--- src/rtl/snowflake_mtimer_pkg.sv ---
// snowflake_mtimer_pkg
// Shared definitions for the snowflake machine timer.
// - Register offsets are the word index taken from sys_addr[4:2].
// - CTRL bit positions.
// - Reset value of the 64-bit compare register.
package snowflake_mtimer_pkg;

    localparam logic [2:0] TMR_CTRL     = 3'd0;
    localparam logic [2:0] TMR_PRESC    = 3'd1;
    localparam logic [2:0] TMR_MTIME_LO = 3'd2;
    localparam logic [2:0] TMR_MTIME_HI = 3'd3;
    localparam logic [2:0] TMR_CMP_LO   = 3'd4;
    localparam logic [2:0] TMR_CMP_HI   = 3'd5;

    localparam int CTRL_RUN   = 0;
    localparam int CTRL_IRQEN = 1;

    localparam logic [63:0] MTIMECMP_RST = 64'hFFFF_FFFF_FFFF_FFFF;

endpackage

--- src/rtl/snowflake_prescaler.sv ---
// snowflake_prescaler
// Divides the system clock down to the mtime increment rate.
// Ports:
//   clk    in   system clock
//   rstz   in   synchronous active-low reset
//   run    in   count enable (already gated by a same-cycle CTRL write)
//   clear  in   restart the count at 0; suppresses the tick in this cycle
//   presc  in   reload value; a tick fires every presc+1 enabled cycles
//   tick   out  combinational one-cycle increment request for mtime
module snowflake_prescaler #(
    parameter int PRESC_W = 16
) (
    input  logic               clk,
    input  logic               rstz,
    input  logic               run,
    input  logic               clear,
    input  logic [PRESC_W-1:0] presc,
    output logic               tick
);

    logic [PRESC_W-1:0] cnt;
    logic               hit;

    assign hit  = (cnt == presc);
    assign tick = run & ~clear & hit;

    always_ff @(posedge clk) begin
        if (!rstz) begin
            cnt <= '0;
        end else if (clear) begin
            cnt <= '0;
        end else if (run) begin
            cnt <= hit ? '0 : cnt + PRESC_W'(1);
        end
    end

endmodule

--- src/rtl/snowflake_mtimer.sv ---
// snowflake_mtimer
// RISC-V style machine timer (mtime / mtimecmp) on the snowflake system
// register bus, mapped at byte window 0x40-0x5F when BASE_SEL = 2.
// Ports:
//   clk              in   system clock
//   rstz             in   synchronous active-low reset
//   sys_addr         in   byte address, bits [7:2] decoded
//   sys_wr_data      in   write data
//   sys_en           in   access strobe, one cycle per access
//   sys_wr_en        in   1 = write, 0 = read
//   tmr_rd_data      out  registered read data, 0 when not answering a read
//   timer_interrupt  out  registered level interrupt (irq_en & mtime >= mtimecmp)
module snowflake_mtimer
    import snowflake_mtimer_pkg::*;
#(
    parameter logic [2:0] BASE_SEL = 3'd2,
    parameter int         PRESC_W  = 16
) (
    input  logic        clk,
    input  logic        rstz,
    input  logic [31:0] sys_addr,
    input  logic [31:0] sys_wr_data,
    input  logic        sys_en,
    input  logic        sys_wr_en,
    output logic [31:0] tmr_rd_data,
    output logic        timer_interrupt
);

    logic               sel;
    logic               wr;
    logic               rd;
    logic [2:0]         offset;
    logic [1:0]         ctrl;
    logic [PRESC_W-1:0] presc;
    logic [63:0]        mtime;
    logic [63:0]        mtimecmp;
    logic [31:0]        hi_shadow;
    logic [31:0]        rd_mux;
    logic               run_eff;
    logic               tick;
    logic               unused_addr_bits;

    assign sel    = sys_en & (sys_addr[7:5] == BASE_SEL);
    assign wr     = sel & sys_wr_en;
    assign rd     = sel & ~sys_wr_en;
    assign offset = sys_addr[4:2];

    assign unused_addr_bits = &{1'b0, sys_addr[31:8], sys_addr[1:0]};

    // A CTRL write that clears run takes effect in its own cycle, so the
    // prescaler neither advances nor ticks on that edge.
    assign run_eff = ctrl[CTRL_RUN]
                   & ~(wr && offset == TMR_CTRL && !sys_wr_data[CTRL_RUN]);

    snowflake_prescaler #(
        .PRESC_W (PRESC_W)
    ) u_prescaler (
        .clk   (clk),
        .rstz  (rstz),
        .run   (run_eff),
        .clear (wr && offset == TMR_PRESC),
        .presc (presc),
        .tick  (tick)
    );

    always_ff @(posedge clk) begin
        if (!rstz) begin
            ctrl  <= '0;
            presc <= '0;
        end else if (wr && offset == TMR_CTRL) begin
            ctrl <= sys_wr_data[1:0];
        end else if (wr && offset == TMR_PRESC) begin
            presc <= sys_wr_data[PRESC_W-1:0];
        end
    end

    // A software write to either half wins over a tick in the same cycle;
    // the tick (and any carry into the other half) is dropped.
    always_ff @(posedge clk) begin
        if (!rstz) begin
            mtime <= '0;
        end else if (wr && offset == TMR_MTIME_LO) begin
            mtime[31:0] <= sys_wr_data;
        end else if (wr && offset == TMR_MTIME_HI) begin
            mtime[63:32] <= sys_wr_data;
        end else if (tick) begin
            mtime <= mtime + 64'd1;
        end
    end

    always_ff @(posedge clk) begin
        if (!rstz) begin
            mtimecmp <= MTIMECMP_RST;
        end else if (wr && offset == TMR_CMP_LO) begin
            mtimecmp[31:0] <= sys_wr_data;
        end else if (wr && offset == TMR_CMP_HI) begin
            mtimecmp[63:32] <= sys_wr_data;
        end
    end

    // Reading MTIME_LO snapshots the upper half so a following MTIME_HI
    // read forms a consistent 64-bit value.
    always_ff @(posedge clk) begin
        if (!rstz) begin
            hi_shadow <= '0;
        end else if (rd && offset == TMR_MTIME_LO) begin
            hi_shadow <= mtime[63:32];
        end
    end

    always_comb begin
        rd_mux = '0;
        case (offset)
            TMR_CTRL:     rd_mux = {30'd0, ctrl};
            TMR_PRESC:    rd_mux = 32'(presc);
            TMR_MTIME_LO: rd_mux = mtime[31:0];
            TMR_MTIME_HI: rd_mux = hi_shadow;
            TMR_CMP_LO:   rd_mux = mtimecmp[31:0];
            TMR_CMP_HI:   rd_mux = mtimecmp[63:32];
            default:      rd_mux = '0;
        endcase
    end

    always_ff @(posedge clk) begin
        if (!rstz) begin
            tmr_rd_data     <= '0;
            timer_interrupt <= 1'b0;
        end else begin
            tmr_rd_data     <= rd ? rd_mux : 32'd0;
            timer_interrupt <= ctrl[CTRL_IRQEN] & (mtime >= mtimecmp);
        end
    end

endmodule

--- config.mk ---
export PLATFORM = ihp-sg13g2
export DESIGN_NAME = snowflake_mtimer
export DESIGN_NICKNAME = d
export VERILOG_FILES = /design/src/rtl/snowflake_mtimer_pkg.sv /design/src/rtl/snowflake_prescaler.sv /design/src/rtl/snowflake_mtimer.sv
export SDC_FILE = /design/constraint.sdc
export NUM_CORES = 1
export LEC_CHECK = 0
export CAP_MARGIN = 20
export CORE_UTILIZATION = 60
export CTS_CLUSTER_DIAMETER = 50
export CTS_CLUSTER_SIZE = 8
export DETAILED_ROUTE_END_ITERATION = 8
export DONT_BUFFER_PORTS = 1
export PLACE_DENSITY = 0.79
export SETUP_SLACK_MARGIN = 0.02
export SYNTH_ARGS = -nofsm -noshare
export SYNTH_HDL_FRONTEND = slang
export SYNTH_SLANG_ARGS = --single-unit
--- constraint.sdc ---
create_clock -name clk -period 2.7 [get_ports clk]
set_input_delay 0 -clock clk [delete_from_list [all_inputs] [get_ports clk]]
set_output_delay 0 -clock clk [all_outputs]
set_load 0.02 [all_outputs]
==> qor.yml, run 1 <==
synth_comb_area_leader: "simple AND/OR/NAND/NOR gates"
grtUsageTotal: 0.140
rows: 53
crit_required_ps: 2890
cts_buffers: 49
p_total_mw: 8.91
ys.flop_type: "dfrbpq_1"
path_buf_inv: 0
fin_setup_tns_ps: 0
tightest_slew_ps: 475
cts.root.buffer_cell: "buf_8"
peakVddDrop_mv: 6.48
synth-simple-area-share: 0.260
worstSetupStartpoint: "mtime[8]"
slew_viol_final: 0
maxCapViolCount: 0
area_growth_pct: 20.3
grt_antenna_before_repair: 3
finClkSkew_ps: 10.3
start_util: 0.609
critical_path.cell_chain: "nand4_1, nor4_2, nand4_1, nor4_2, and4_1, a21oi_1, o21ai_1, nor2_1"
ys_types: 33
synth_area_leaders: "dfrbpq_1, nand2_1, o21ai_1"
min_period_ps: 2200
clkSinkCount: 227
cp.arrival_ps: 2390
overflow: 0
finish.net_count: 2062
cp-start-kind: "flip-flop"
min_period_over_period: 0.814
grt_setup_unrepaired: "no"
grt_pass1_wl_um: 92500
tapCellCount: 0
critPathTopFamily: "simple AND/OR/NAND/NOR gates"
worst-r2r-cell-count: 8
ios: 101
p_per_area_nw_per_um2: 300
drc_errors: 0
via_per_inst: 6.49
synth_mux_area_frac: 0.0345
path_max_fanout: 8
post_cts_resized: 0
wl_per_cell_um: 30.6
holdCritPathClass: "in -> reg"
rrSetupSlack_ps: 500
synth-compound-area-share: 0.156
dieHeight_um: 238
wl_um: 61800
grt_max_degree: 90
portBuffers: 0
synthXorXnorAreaFrac: 0.0317
synth_top_cell_area_share: 0.450
cts_tree: "done"
critPathMaxStageDelay_ps: 400
power.leakage_nw: 879
core-area_um2: 40600
grt_pass1_vias: 12455
cts_buffer_depth: 3
hp-start: "sys_addr[4]"
diodes: 0
r2r_start: "mtime[8]"
synth_area_leader_cell: "dfrbpq_1"
syn-cell-area_um2: 24700
die-area_um2: 56600
setup_viol: 0
fmaxAchievable_mhz: 455
clock_latency_ps: 310
endpoint_kind: "flip-flop"
r2r-end: "mtime[49]"
drive_gt1_frac: 0.0435
crit_path_top_delay_cell: "nand4_1"
hold_end: "tmr_rd_data[1]"
htreeDepth: 3
first_pass_iters: 5
yosys_warnings: 1
synth-seq-cells: 227
avgSynthCellArea_um2: 14.7
routabilityCongestion: 0.499
whs_path_depth: 3
yosysSeqAreaShare: 0.450
clkTransAtPathRegs_ps: 20
num_vias: 13119
initialDrtViolationCount: 1368
ant_nets: 0
die_w_um: 238
outcome: "completed"
final_hold_viol_count: 0
dp_hpwl_um: 43600
syn_inst: 1681
worstSetupPathType: "reg -> reg"
drv_fanout: 0
relSlewSlack: 0.810
==> synthesized netlist by cell type, types with 6 or more instances <==
| master | number |
|---|---|
| inv_1 | 56 |
| and2_1 | 57 |
| buf_8 | 6 |
| nand2_1 | 222 |
| nand3_1 | 96 |
| a21o_1 | 27 |
| mux2_1 | 47 |
| xor2_1 | 21 |
| nand2b_1 | 67 |
| buf_2 | 16 |
| nor2b_1 | 53 |
| xnor2_1 | 33 |
| buf_4 | 6 |
| and3_1 | 9 |
| a221oi_1 | 22 |
| a21oi_1 | 111 |
| nor2_1 | 134 |
| and4_1 | 10 |
| nor4_1 | 14 |
| o21ai_1 | 130 |
| nand4_1 | 33 |
| buf_1 | 137 |
| nor3_1 | 24 |
| dfrbpq_1 | 227 |
| or2_1 | 11 |
| a22oi_1 | 92 |
==> state kept, by name, summed over array words and instances (netlist names) <==
| name | count |
|---|---|
| ctrl | 2 |
| hi_shadow | 32 |
| mtime | 64 |
| mtimecmp | 64 |
| presc | 16 |
| timer_interrupt | 1 |
| tmr_rd_data | 32 |
| u_prescaler.cnt | 16 |
==> logic make-up after synthesis <==
family	count (synthesis)
compound gates	382
xor+xnor	54
buf+inv	221
flops	227
mux	47
other cells	1
simple gates	749
==> worst reg2reg max path, delay by kind of cell (launching register included) <==
| family | cells | stage delay [ps] |
|---|---|---|
| AND/OR/NAND/NOR | 6 | 1620 |
| AO/OA/AOI/OAI | 2 | 180 |
| flip-flops | 1 | 270 |
==> cells in the final DEF, fill, tap and decap left out, types with 27 or more instances in the layout <==
cell           instances
dfrbpq_1             227
tiehi                227
nand2_1              222
nor2_1               134
o21ai_1              130
buf_1                122
a21oi_1              111
nand3_1               96
a22oi_1               92
dlygate4sd3_1         71
nand2b_1              67
inv_1                 62
and2_1                57
nor2b_1               53
mux2_1                47
buf_16                46
nand4_1               33
xnor2_1               33
a21o_1                27
==> area by class of cell <==
type,instances,area [um^2]
Multi-Input combinational cell,1232,11900
Sequential cell,227,11100
Fill cell,1802,10900
Clock buffer,64,2510
Timing Repair Buffer,201,2120
Tie cell,227,1650
Inverter,56,305
Clock inverter,15,109
==> worst max path at each step <==
stage / endpoint / slack, ps / depth (start not counted)
CTS: u_prescaler.cnt[3] / 20 / 5
finish: mtime[49] / 500 / 8
floorplan: mtime[55] / 970 / 13
global route: mtime[49] / 330 / 8
detailed placement: mtime[49] / 540 / 8
global placement: mtime[49] / 570 / 8
==> power breakdown <==
part | switching (mW) | internal [mW] | total (mW)
logic | 0.164 | 0.0705 | 0.235
clock network | 1.27 | 2.98 | 4.24
registers | 0.00530 | 4.43 | 4.43
total | 1.44 | 7.47 | 8.91
==> what timing repair did <==
| item | in CTS | in global routing |
|---|---|---|
| hold buffers | 71 | 0 |
| setup buffers | 0 | 0 |
| endpoints found under the hold margin | 186 | 0 |
==> through the flow <==
stage                     worst slack, ps  std cells  hold WS [ps]   util  cell area [um^2]
after floorplan                       969       1907           106      -             26400
after global placement                570       1855           120  0.636             25800
after detailed placement              541       1855           125  0.636             25800
after CTS                            23.1       2005          5.55  0.729             29600
after global routing                  327       2022          13.6  0.732             29700
final                                 501       2022          27.0  0.732             29700
==> per-layer routing <==
| layer | global-route usage | wire (um) | vias to the layer above |
|---|---|---|---|
| Metal1 | - | - | 6369 |
| Metal2 | 0.331 | 28100 | 5986 |
| Metal3 | 0.229 | 28600 | 714 |
| Metal4 | 0.00754 | 4470 | 50 |
| Metal5 | 0.00223 | 564 | - |
No activity file was read; power rests on OpenSTA's default activity.
==> run 2, diff against run 1 <==
--- a/config.mk
+++ b/config.mk
@@ -6,12 +6,12 @@
 export NUM_CORES = 1
 export LEC_CHECK = 0
 export CAP_MARGIN = 20
-export CORE_UTILIZATION = 60
+export CORE_UTILIZATION = 57
 export CTS_CLUSTER_DIAMETER = 50
 export CTS_CLUSTER_SIZE = 8
 export DETAILED_ROUTE_END_ITERATION = 8
 export DONT_BUFFER_PORTS = 1
-export PLACE_DENSITY = 0.79
+export PLACE_DENSITY = 0.78
 export SETUP_SLACK_MARGIN = 0.02
 export SYNTH_ARGS = -nofsm -noshare
 export SYNTH_HDL_FRONTEND = slang
==> constraint.sdc (replaced) <==
create_clock -name clk -period 1.8 [get_ports clk]
set_input_delay 0 -clock clk [delete_from_list [all_inputs] [get_ports clk]]
set_output_delay 0 -clock clk [all_outputs]
set_load 0.02 [all_outputs]
==> run 2 against run 1 <==
Against the previous run: the run now ends with negative setup slack unresolved; hold slack lost 8.1 ps; via count grew 4.9%; core utilization shrank 0.19 points; final cell count grew 5.6%; count of clock-buffer cells in the layout shrank 8; maximum frequency grew 22%; critical endpoint is now mtime[57]; cell area grew 4.3%; non-clock buffer count grew 117; sequential power grew 50%; highest routed layer unchanged; wire length grew 5.5%; clock power grew 39%.
==> qor.yml, run 2 (same netlist as run 1, synthesis figures left out) <==
dpl_worst_slack_ps: -242  # -784 ps
fin_ws_ps: -7.03  # -508 ps
via_per_inst: 6.45  # -0.63%
slew_viol_final: 0  # unchanged
pwr-share-seq: 0.516  # +0.019
critPathMaxStageDelay_ps: 300  # -100 ps
cts_buffers: 46  # -6.1%
whs_path_depth: 5  # +2
first_pass_iters: 5  # unchanged
fillCellCount: 1890  # +4.9%
setup_viol: 2  # +2
p_sw_frac: 0.163  # +0.00160
worstSetupPathDepth: 9  # +1
finish.net_count: 2176  # +5.5%
crit_path_top_delay_cell: "or4_1"
power_switching_mw: 2.10  # +46%
p_per_area_nw_per_um2: 416  # +39%
drv_fanout: 0  # unchanged
critical_path.cell_chain: "xnor2_1, nand4_1, or4_1, or4_1, a21o_2, buf_2, a21o_1, a22oi_1, nor2_1"
violations: "negative setup slack"
start_util: 0.582  # -0.0265
hold_slack_ps: 18.9  # -8.13 ps
cts.root.buffer_cell: "buf_8"
min_period_ps: 1810  # -392 ps
crit_required_ps: 1980  # -910 ps
diodes: 0  # unchanged
clkTransAtPathRegs_ps: 30  # about the same
rrSetupSlack_ps: -7  # -510 ps
cpMostUsedCell: "or4_1"
cts_tree: "done"
overflow: 0  # unchanged
rows: 54  # +1.9%
clkSinkCount: 227  # unchanged
htreeDepth: 3  # unchanged
worstSetupPathType: "reg -> reg"
grt.busiest_layer: "Metal2"
dp_hpwl_um: 46000  # +5.4%
dp_cells: 1933  # +4.2%
hp-start: "sys_addr[3]"
cp-start-kind: "flip-flop"
internal_power_mw: 10.8  # +44%
hold_end: "tmr_rd_data[7]"
ios: 101  # unchanged
dieHeight_um: 243  # +2.2%
dpl-instance-area_um2: 26500  # +2.8%
path_buf_inv: 1  # +1
portBuffers: 0  # unchanged
grt_use_metal3: 0.228  # -0.000939
die-area_um2: 59200  # +4.5%
peakVddDrop_mv: 9.35  # +44%
grtUsageTotal: 0.141  # +0.00114
grt_antenna_before_repair: 1  # -2
power.leakage_nw: 931  # +5.9%
die_w_um: 243  # +2.2%
drc_errors: 0  # unchanged
layout_commonest_cell: "tiehi"
cp.arrival_ps: 1990  # -400 ps
ant_nets: 0  # unchanged
grt_setup_unrepaired: "yes"
worst-r2r-cell-count: 9  # +1
grt.metal2_usage: 0.343  # +0.0119
metal4_usage: 0.00361  # -0.00392
finClkSkew_ps: 10.6  # +0.249 ps
maxCapViolCount: 0  # unchanged
r2r-end: "mtime[57]"
most-common-layout-cells: "tiehi, nand2_1, dfrbpq_1"
holdCritPathClass: "in -> reg"
stdcell_count: 2135  # +5.6%
final_cell_area_um2: 31000  # +4.3%
critPathTopFamily: "simple AND/OR/NAND/NOR gates"
final_hold_viol_count: 0  # unchanged
fin_setup_tns_ps: -13.3  # -13.3 ps
tapCellCount: 0  # unchanged
wl_per_cell_um: 30.5  # about the same
endpoint_kind: "flip-flop"
grt_pass1_wl_um: 95000  # +2.7%
min_period_over_period: 1.00  # +0.189
fmaxAchievable_mhz: 553  # +22%
area_growth_pct: 25.4
initialDrtViolationCount: 1374  # +0.44%
core-area_um2: 42400  # +4.5%
outcome: "complete, but fails checks"
num_vias: 13765  # +4.9%
power_frac_clock: 0.456  # -0.020
tightest_slew_ps: 640  # +164 ps
routabilityCongestion: 0.474  # -4.9%
path_max_fanout: 6  # -2
grt_pass1_vias: 12570  # +0.92%
grt_max_degree: 78  # -13%
cts_buffer_depth: 3  # unchanged
clock_latency_ps: 310  # about the same
relSlewSlack: 0.745  # -0.0655
power_frac_comb: 0.028  # +0.002
drive_gt1_frac: 0.0754  # +0.0319
r2r_start: "u_prescaler.cnt[15]"
top_regs: "mtime: 64 flops, mtimecmp: 64 flops"
wl_um: 65200  # +5.5%
-- run 2: what timing repair did --
| item | in CTS | in global routing |
|---|---|---|
| hold buffers | 86 | 0 |
| setup endpoints to repair | 13 | 59 |
| hold endpoints to repair | 182 | 0 |
| pin swaps | 3 | 47 |
| setup buffers | 1 | 25 |
| gates resized for setup | 5 | 59 |
-- run 2: metal layers --
metal,share of wire,wire length [um]
Metal4,0.079,5160
Metal2,0.47,30300
Metal5,0.0029,186
Metal3,0.45,29500
-- run 2: worst max path at each step --
stage / to / start / slack [ps]
after global routing: mtime[55] / u_prescaler.cnt[9] / -90
final: mtime[57] / u_prescaler.cnt[15] / -7
after global placement: timer_interrupt / mtime[27] / -200
after CTS: timer_interrupt / mtime[27] / -10
after floorplan: mtime[55] / mtime[1] / 70
after detailed placement: timer_interrupt / mtime[27] / -240
-- run 2: power by group through the flow --
stage | Clock, mW | Sequential (mW) | Combinational, mW
after global placement | 0 | 6.70 | 0.190
after detailed placement | 0 | 6.70 | 0.192
after CTS | 5.87 | 6.65 | 0.329
after global routing | 6.08 | 6.65 | 0.389
final | 5.88 | 6.65 | 0.361
after floorplan | 0 | 6.70 | 0.178
-- run 2: worst min-delay path, cell delays in order --
cell and delay, ps:
nor2b_1 30, a21oi_1 50, o21ai_1 60, nand2_1 40, a21oi_1 90
-- run 2: layout make-up --
cell class	instances	area, um^2	area share
multi-input cells	1232	12000	0.388
repair buffers	318	3480	0.112
flip-flops and latches	227	11100	0.359
clock buffers	56	2260	0.0728
clock inverters	19	136	0.00439
inverters	56	305	0.00984
tie cells	227	1650	0.0532
-- run 2: stage by stage --
stage          power [mW]  utilization
2_1_floorplan        6.87            -
3_3_place_gp         6.89        0.626
3_5_place_dp         6.89        0.626
4_1_cts              12.8        0.716
5_1_grt              13.1        0.730
6_report             12.9        0.730
==> run 3, diff against run 2 <==
--- a/config.mk
+++ b/config.mk
@@ -6,12 +6,12 @@
 export NUM_CORES = 1
 export LEC_CHECK = 0
 export CAP_MARGIN = 20
-export CORE_UTILIZATION = 57
+export CORE_UTILIZATION = 50
 export CTS_CLUSTER_DIAMETER = 50
 export CTS_CLUSTER_SIZE = 8
 export DETAILED_ROUTE_END_ITERATION = 8
 export DONT_BUFFER_PORTS = 1
-export PLACE_DENSITY = 0.78
+export PLACE_DENSITY = 0.7
 export SETUP_SLACK_MARGIN = 0.02
 export SYNTH_ARGS = -nofsm -noshare
 export SYNTH_HDL_FRONTEND = slang
==> run 3 against run 2 <==
Against the previous run: count of clock-buffer cells in the layout decreased by 2; core utilization down 7.5 points; largest power group unchanged; sequential cell count unchanged; critical path type unchanged; combinational power is 1% lower; critical endpoint is now mtime[44]; largest cell class unchanged; sequential power barely moved; cell area is 2.9% higher; global-route usage shrank 1.4 points; the flow still finishes with violations (negative setup slack).
==> qor.yml, run 3 (same netlist as run 1, synthesis figures left out) <==
clkSinkCount: 227  # unchanged
tapCellCount: 0  # unchanged
grt_max_degree: 88  # +13%
crit_required_ps: 1990  # about the same
dpl-instance-area_um2: 26600  # +0.31%
die-area_um2: 66200  # +12%
outcome: "complete, but fails checks"
final_hold_viol_count: 0  # unchanged
grt_antenna_before_repair: 0  # -1
maxCapViolCount: 0  # unchanged
start_util: 0.508  # -0.0742
cts_tree: "done"
slew_viol_final: 0  # unchanged
cp.arrival_ps: 2000  # about the same
r2r-end: "mtime[44]"
top_regs: "mtime: 64 flops, mtimecmp: 64 flops"
ant_nets: 0  # unchanged
p_per_area_nw_per_um2: 402  # -3.4%
grt_pass1_wl_um: 96100  # +1.2%
routabilityCongestion: 0.505  # +6.4%
cts.root.buffer_cell: "buf_8"
rrSetupSlack_ps: -8  # about the same
area_growth_pct: 29.0
drv_fanout: 0  # unchanged
min_period_over_period: 1.00  # about the same
dp_hpwl_um: 46100  # +0.30%
finish.net_count: 2246  # +3.2%
path_max_fanout: 4  # -2
grt_pass1_vias: 12967  # +3.2%
wl_metal2_um: 30600  # +0.79%
wl_um: 64800  # -0.65%
fmaxAchievable_mhz: 553  # about the same
dp_cells: 1949  # +0.83%
cts_buffers: 46  # unchanged
layout_commonest_cell: "tiehi"
dpl_worst_slack_ps: -81.0  # +161 ps
htreeDepth: 3  # unchanged
relSlewSlack: 0.818  # +0.0726
tightest_slew_ps: 458  # -182 ps
initialDrtViolationCount: 979  # -29%
holdCritPathClass: "in -> reg"
diodes: 0  # unchanged
cts_buffer_depth: 3  # unchanged
finClkSkew_ps: 12.3  # +1.68 ps
clock_latency_ps: 310  # about the same
dieHeight_um: 257  # +5.8%
core-area_um2: 48600  # +15%
worstSetupStartpoint: "mtime[8]"
grtUsageTotal: 0.127  # -0.0143
via_per_inst: 6.20  # -3.9%
clkTransAtPathRegs_ps: 30  # about the same
final_cell_area_um2: 31900  # +2.9%
rows: 58  # +7.4%
min_period_ps: 1810  # +0.585 ps
worst-r2r-cell-count: 13  # +4
drc_errors: 0  # unchanged
num_vias: 13637  # -0.93%
wl_metal3_um: 30500  # +3.4%
drive_gt1_frac: 0.0781  # +0.00274
power.leakage_nw: 1260  # +35%
top_layer: "Metal5"
metal4_length_um: 3610  # -30%
endpoint: "mtime[44]"
cp-start-kind: "flip-flop"
grt_setup_unrepaired: "yes"
r2r_start: "mtime[8]"
worstSetupPathType: "reg -> reg"
stdcell_count: 2201  # +3.1%
ios: 101  # unchanged
violations: "negative setup slack"
setup_viol: 1  # -1
portBuffers: 0  # unchanged
overflow: 0  # unchanged
most-common-layout-cells: "tiehi, nand2_1, dfrbpq_1"
fin_ws_ps: -7.62  # -0.585 ps
fin_setup_tns_ps: -7.62  # +5.72 ps
peakVddDrop_mv: 7.16  # -23%
wl_per_cell_um: 29.4  # -3.6%
first_pass_iters: 5  # unchanged
endpoint_kind: "flip-flop"
die_w_um: 257  # +5.8%
run 3: changes by cell type in the layout (fill, tap and decap cells not counted), sizes merged:
cell         previous run  this run
inv                    75        73
buf                   288       296
dlygate4sd3            86       146
run 3: worst min-delay path by stage:
stage | from | end | slack, ps | cells after the start
6_report | sys_addr[2] | tmr_rd_data[21] | 6 | 3
5_1_grt | sys_addr[6] | tmr_rd_data[17] | 30 | 4
4_1_cts | sys_addr[6] | tmr_rd_data[17] | 5 | 4
3_5_place_dp | sys_wr_data[1] | ctrl[1] | 120 | 2
3_3_place_gp | sys_wr_data[1] | ctrl[1] | 120 | 2
2_1_floorplan | sys_wr_data[1] | ctrl[1] | 110 | 2
run 3: what timing repair did:
| action | in CTS | in global routing |
|---|---|---|
| endpoints found under the hold margin | 185 | 0 |
| setup buffers | 5 | 28 |
| endpoints found under the setup margin | 23 | 48 |
| gates resized for setup | 12 | 58 |
| pin swaps | 9 | 38 |
| hold buffers | 146 | 0 |
| gates cloned | 0 | 0 |
run 3: cell type report:
class,instances,area (um^2)
clock buffers,54,2210
inverters,56,305
fillers,2450,16700
flip-flops and latches,227,11200
multi-input cells,1232,12000
repair buffers,388,4410
clock inverters,17,140
tie cells,227,1650
run 3: report_power, final:
| group | internal [mW] | switching [mW] | total (mW) |
|---|---|---|---|
| Combinational | 0.128 | 0.228 | 0.356 |
| Clock | 3.96 | 1.84 | 5.80 |
| Sequential | 6.64 | 0.00725 | 6.65 |
run 3: layer usage:
metal	up-vias	track usage
Metal5	-	0
Metal4	11	0.00524
Metal3	640	0.214
Metal2	6260	0.295
Metal1	6726	-
run 3: per-stage QoR:
step,power (mW),hold WS [ps],util
3_3_place_gp,6.89,118,0.548
4_1_cts,12.8,4.78,0.647
2_1_floorplan,6.87,106,-
6_report,12.8,6.12,0.656
5_1_grt,13.0,25.3,0.656
3_5_place_dp,6.89,121,0.548
run 3: worst max-delay path, cell delays in order, from the launching register on:
cell,delay (ps)
dfrbpq_1,180
nand4_1,110
buf_2,120
nor4_2,210
nand4_1,240
buf_2,140
nor4_2,80
buf_2,120
buf_1,100
buf_8,80
nand2_2,60
o21ai_1,100
a22oi_1,80
nor2_1,60
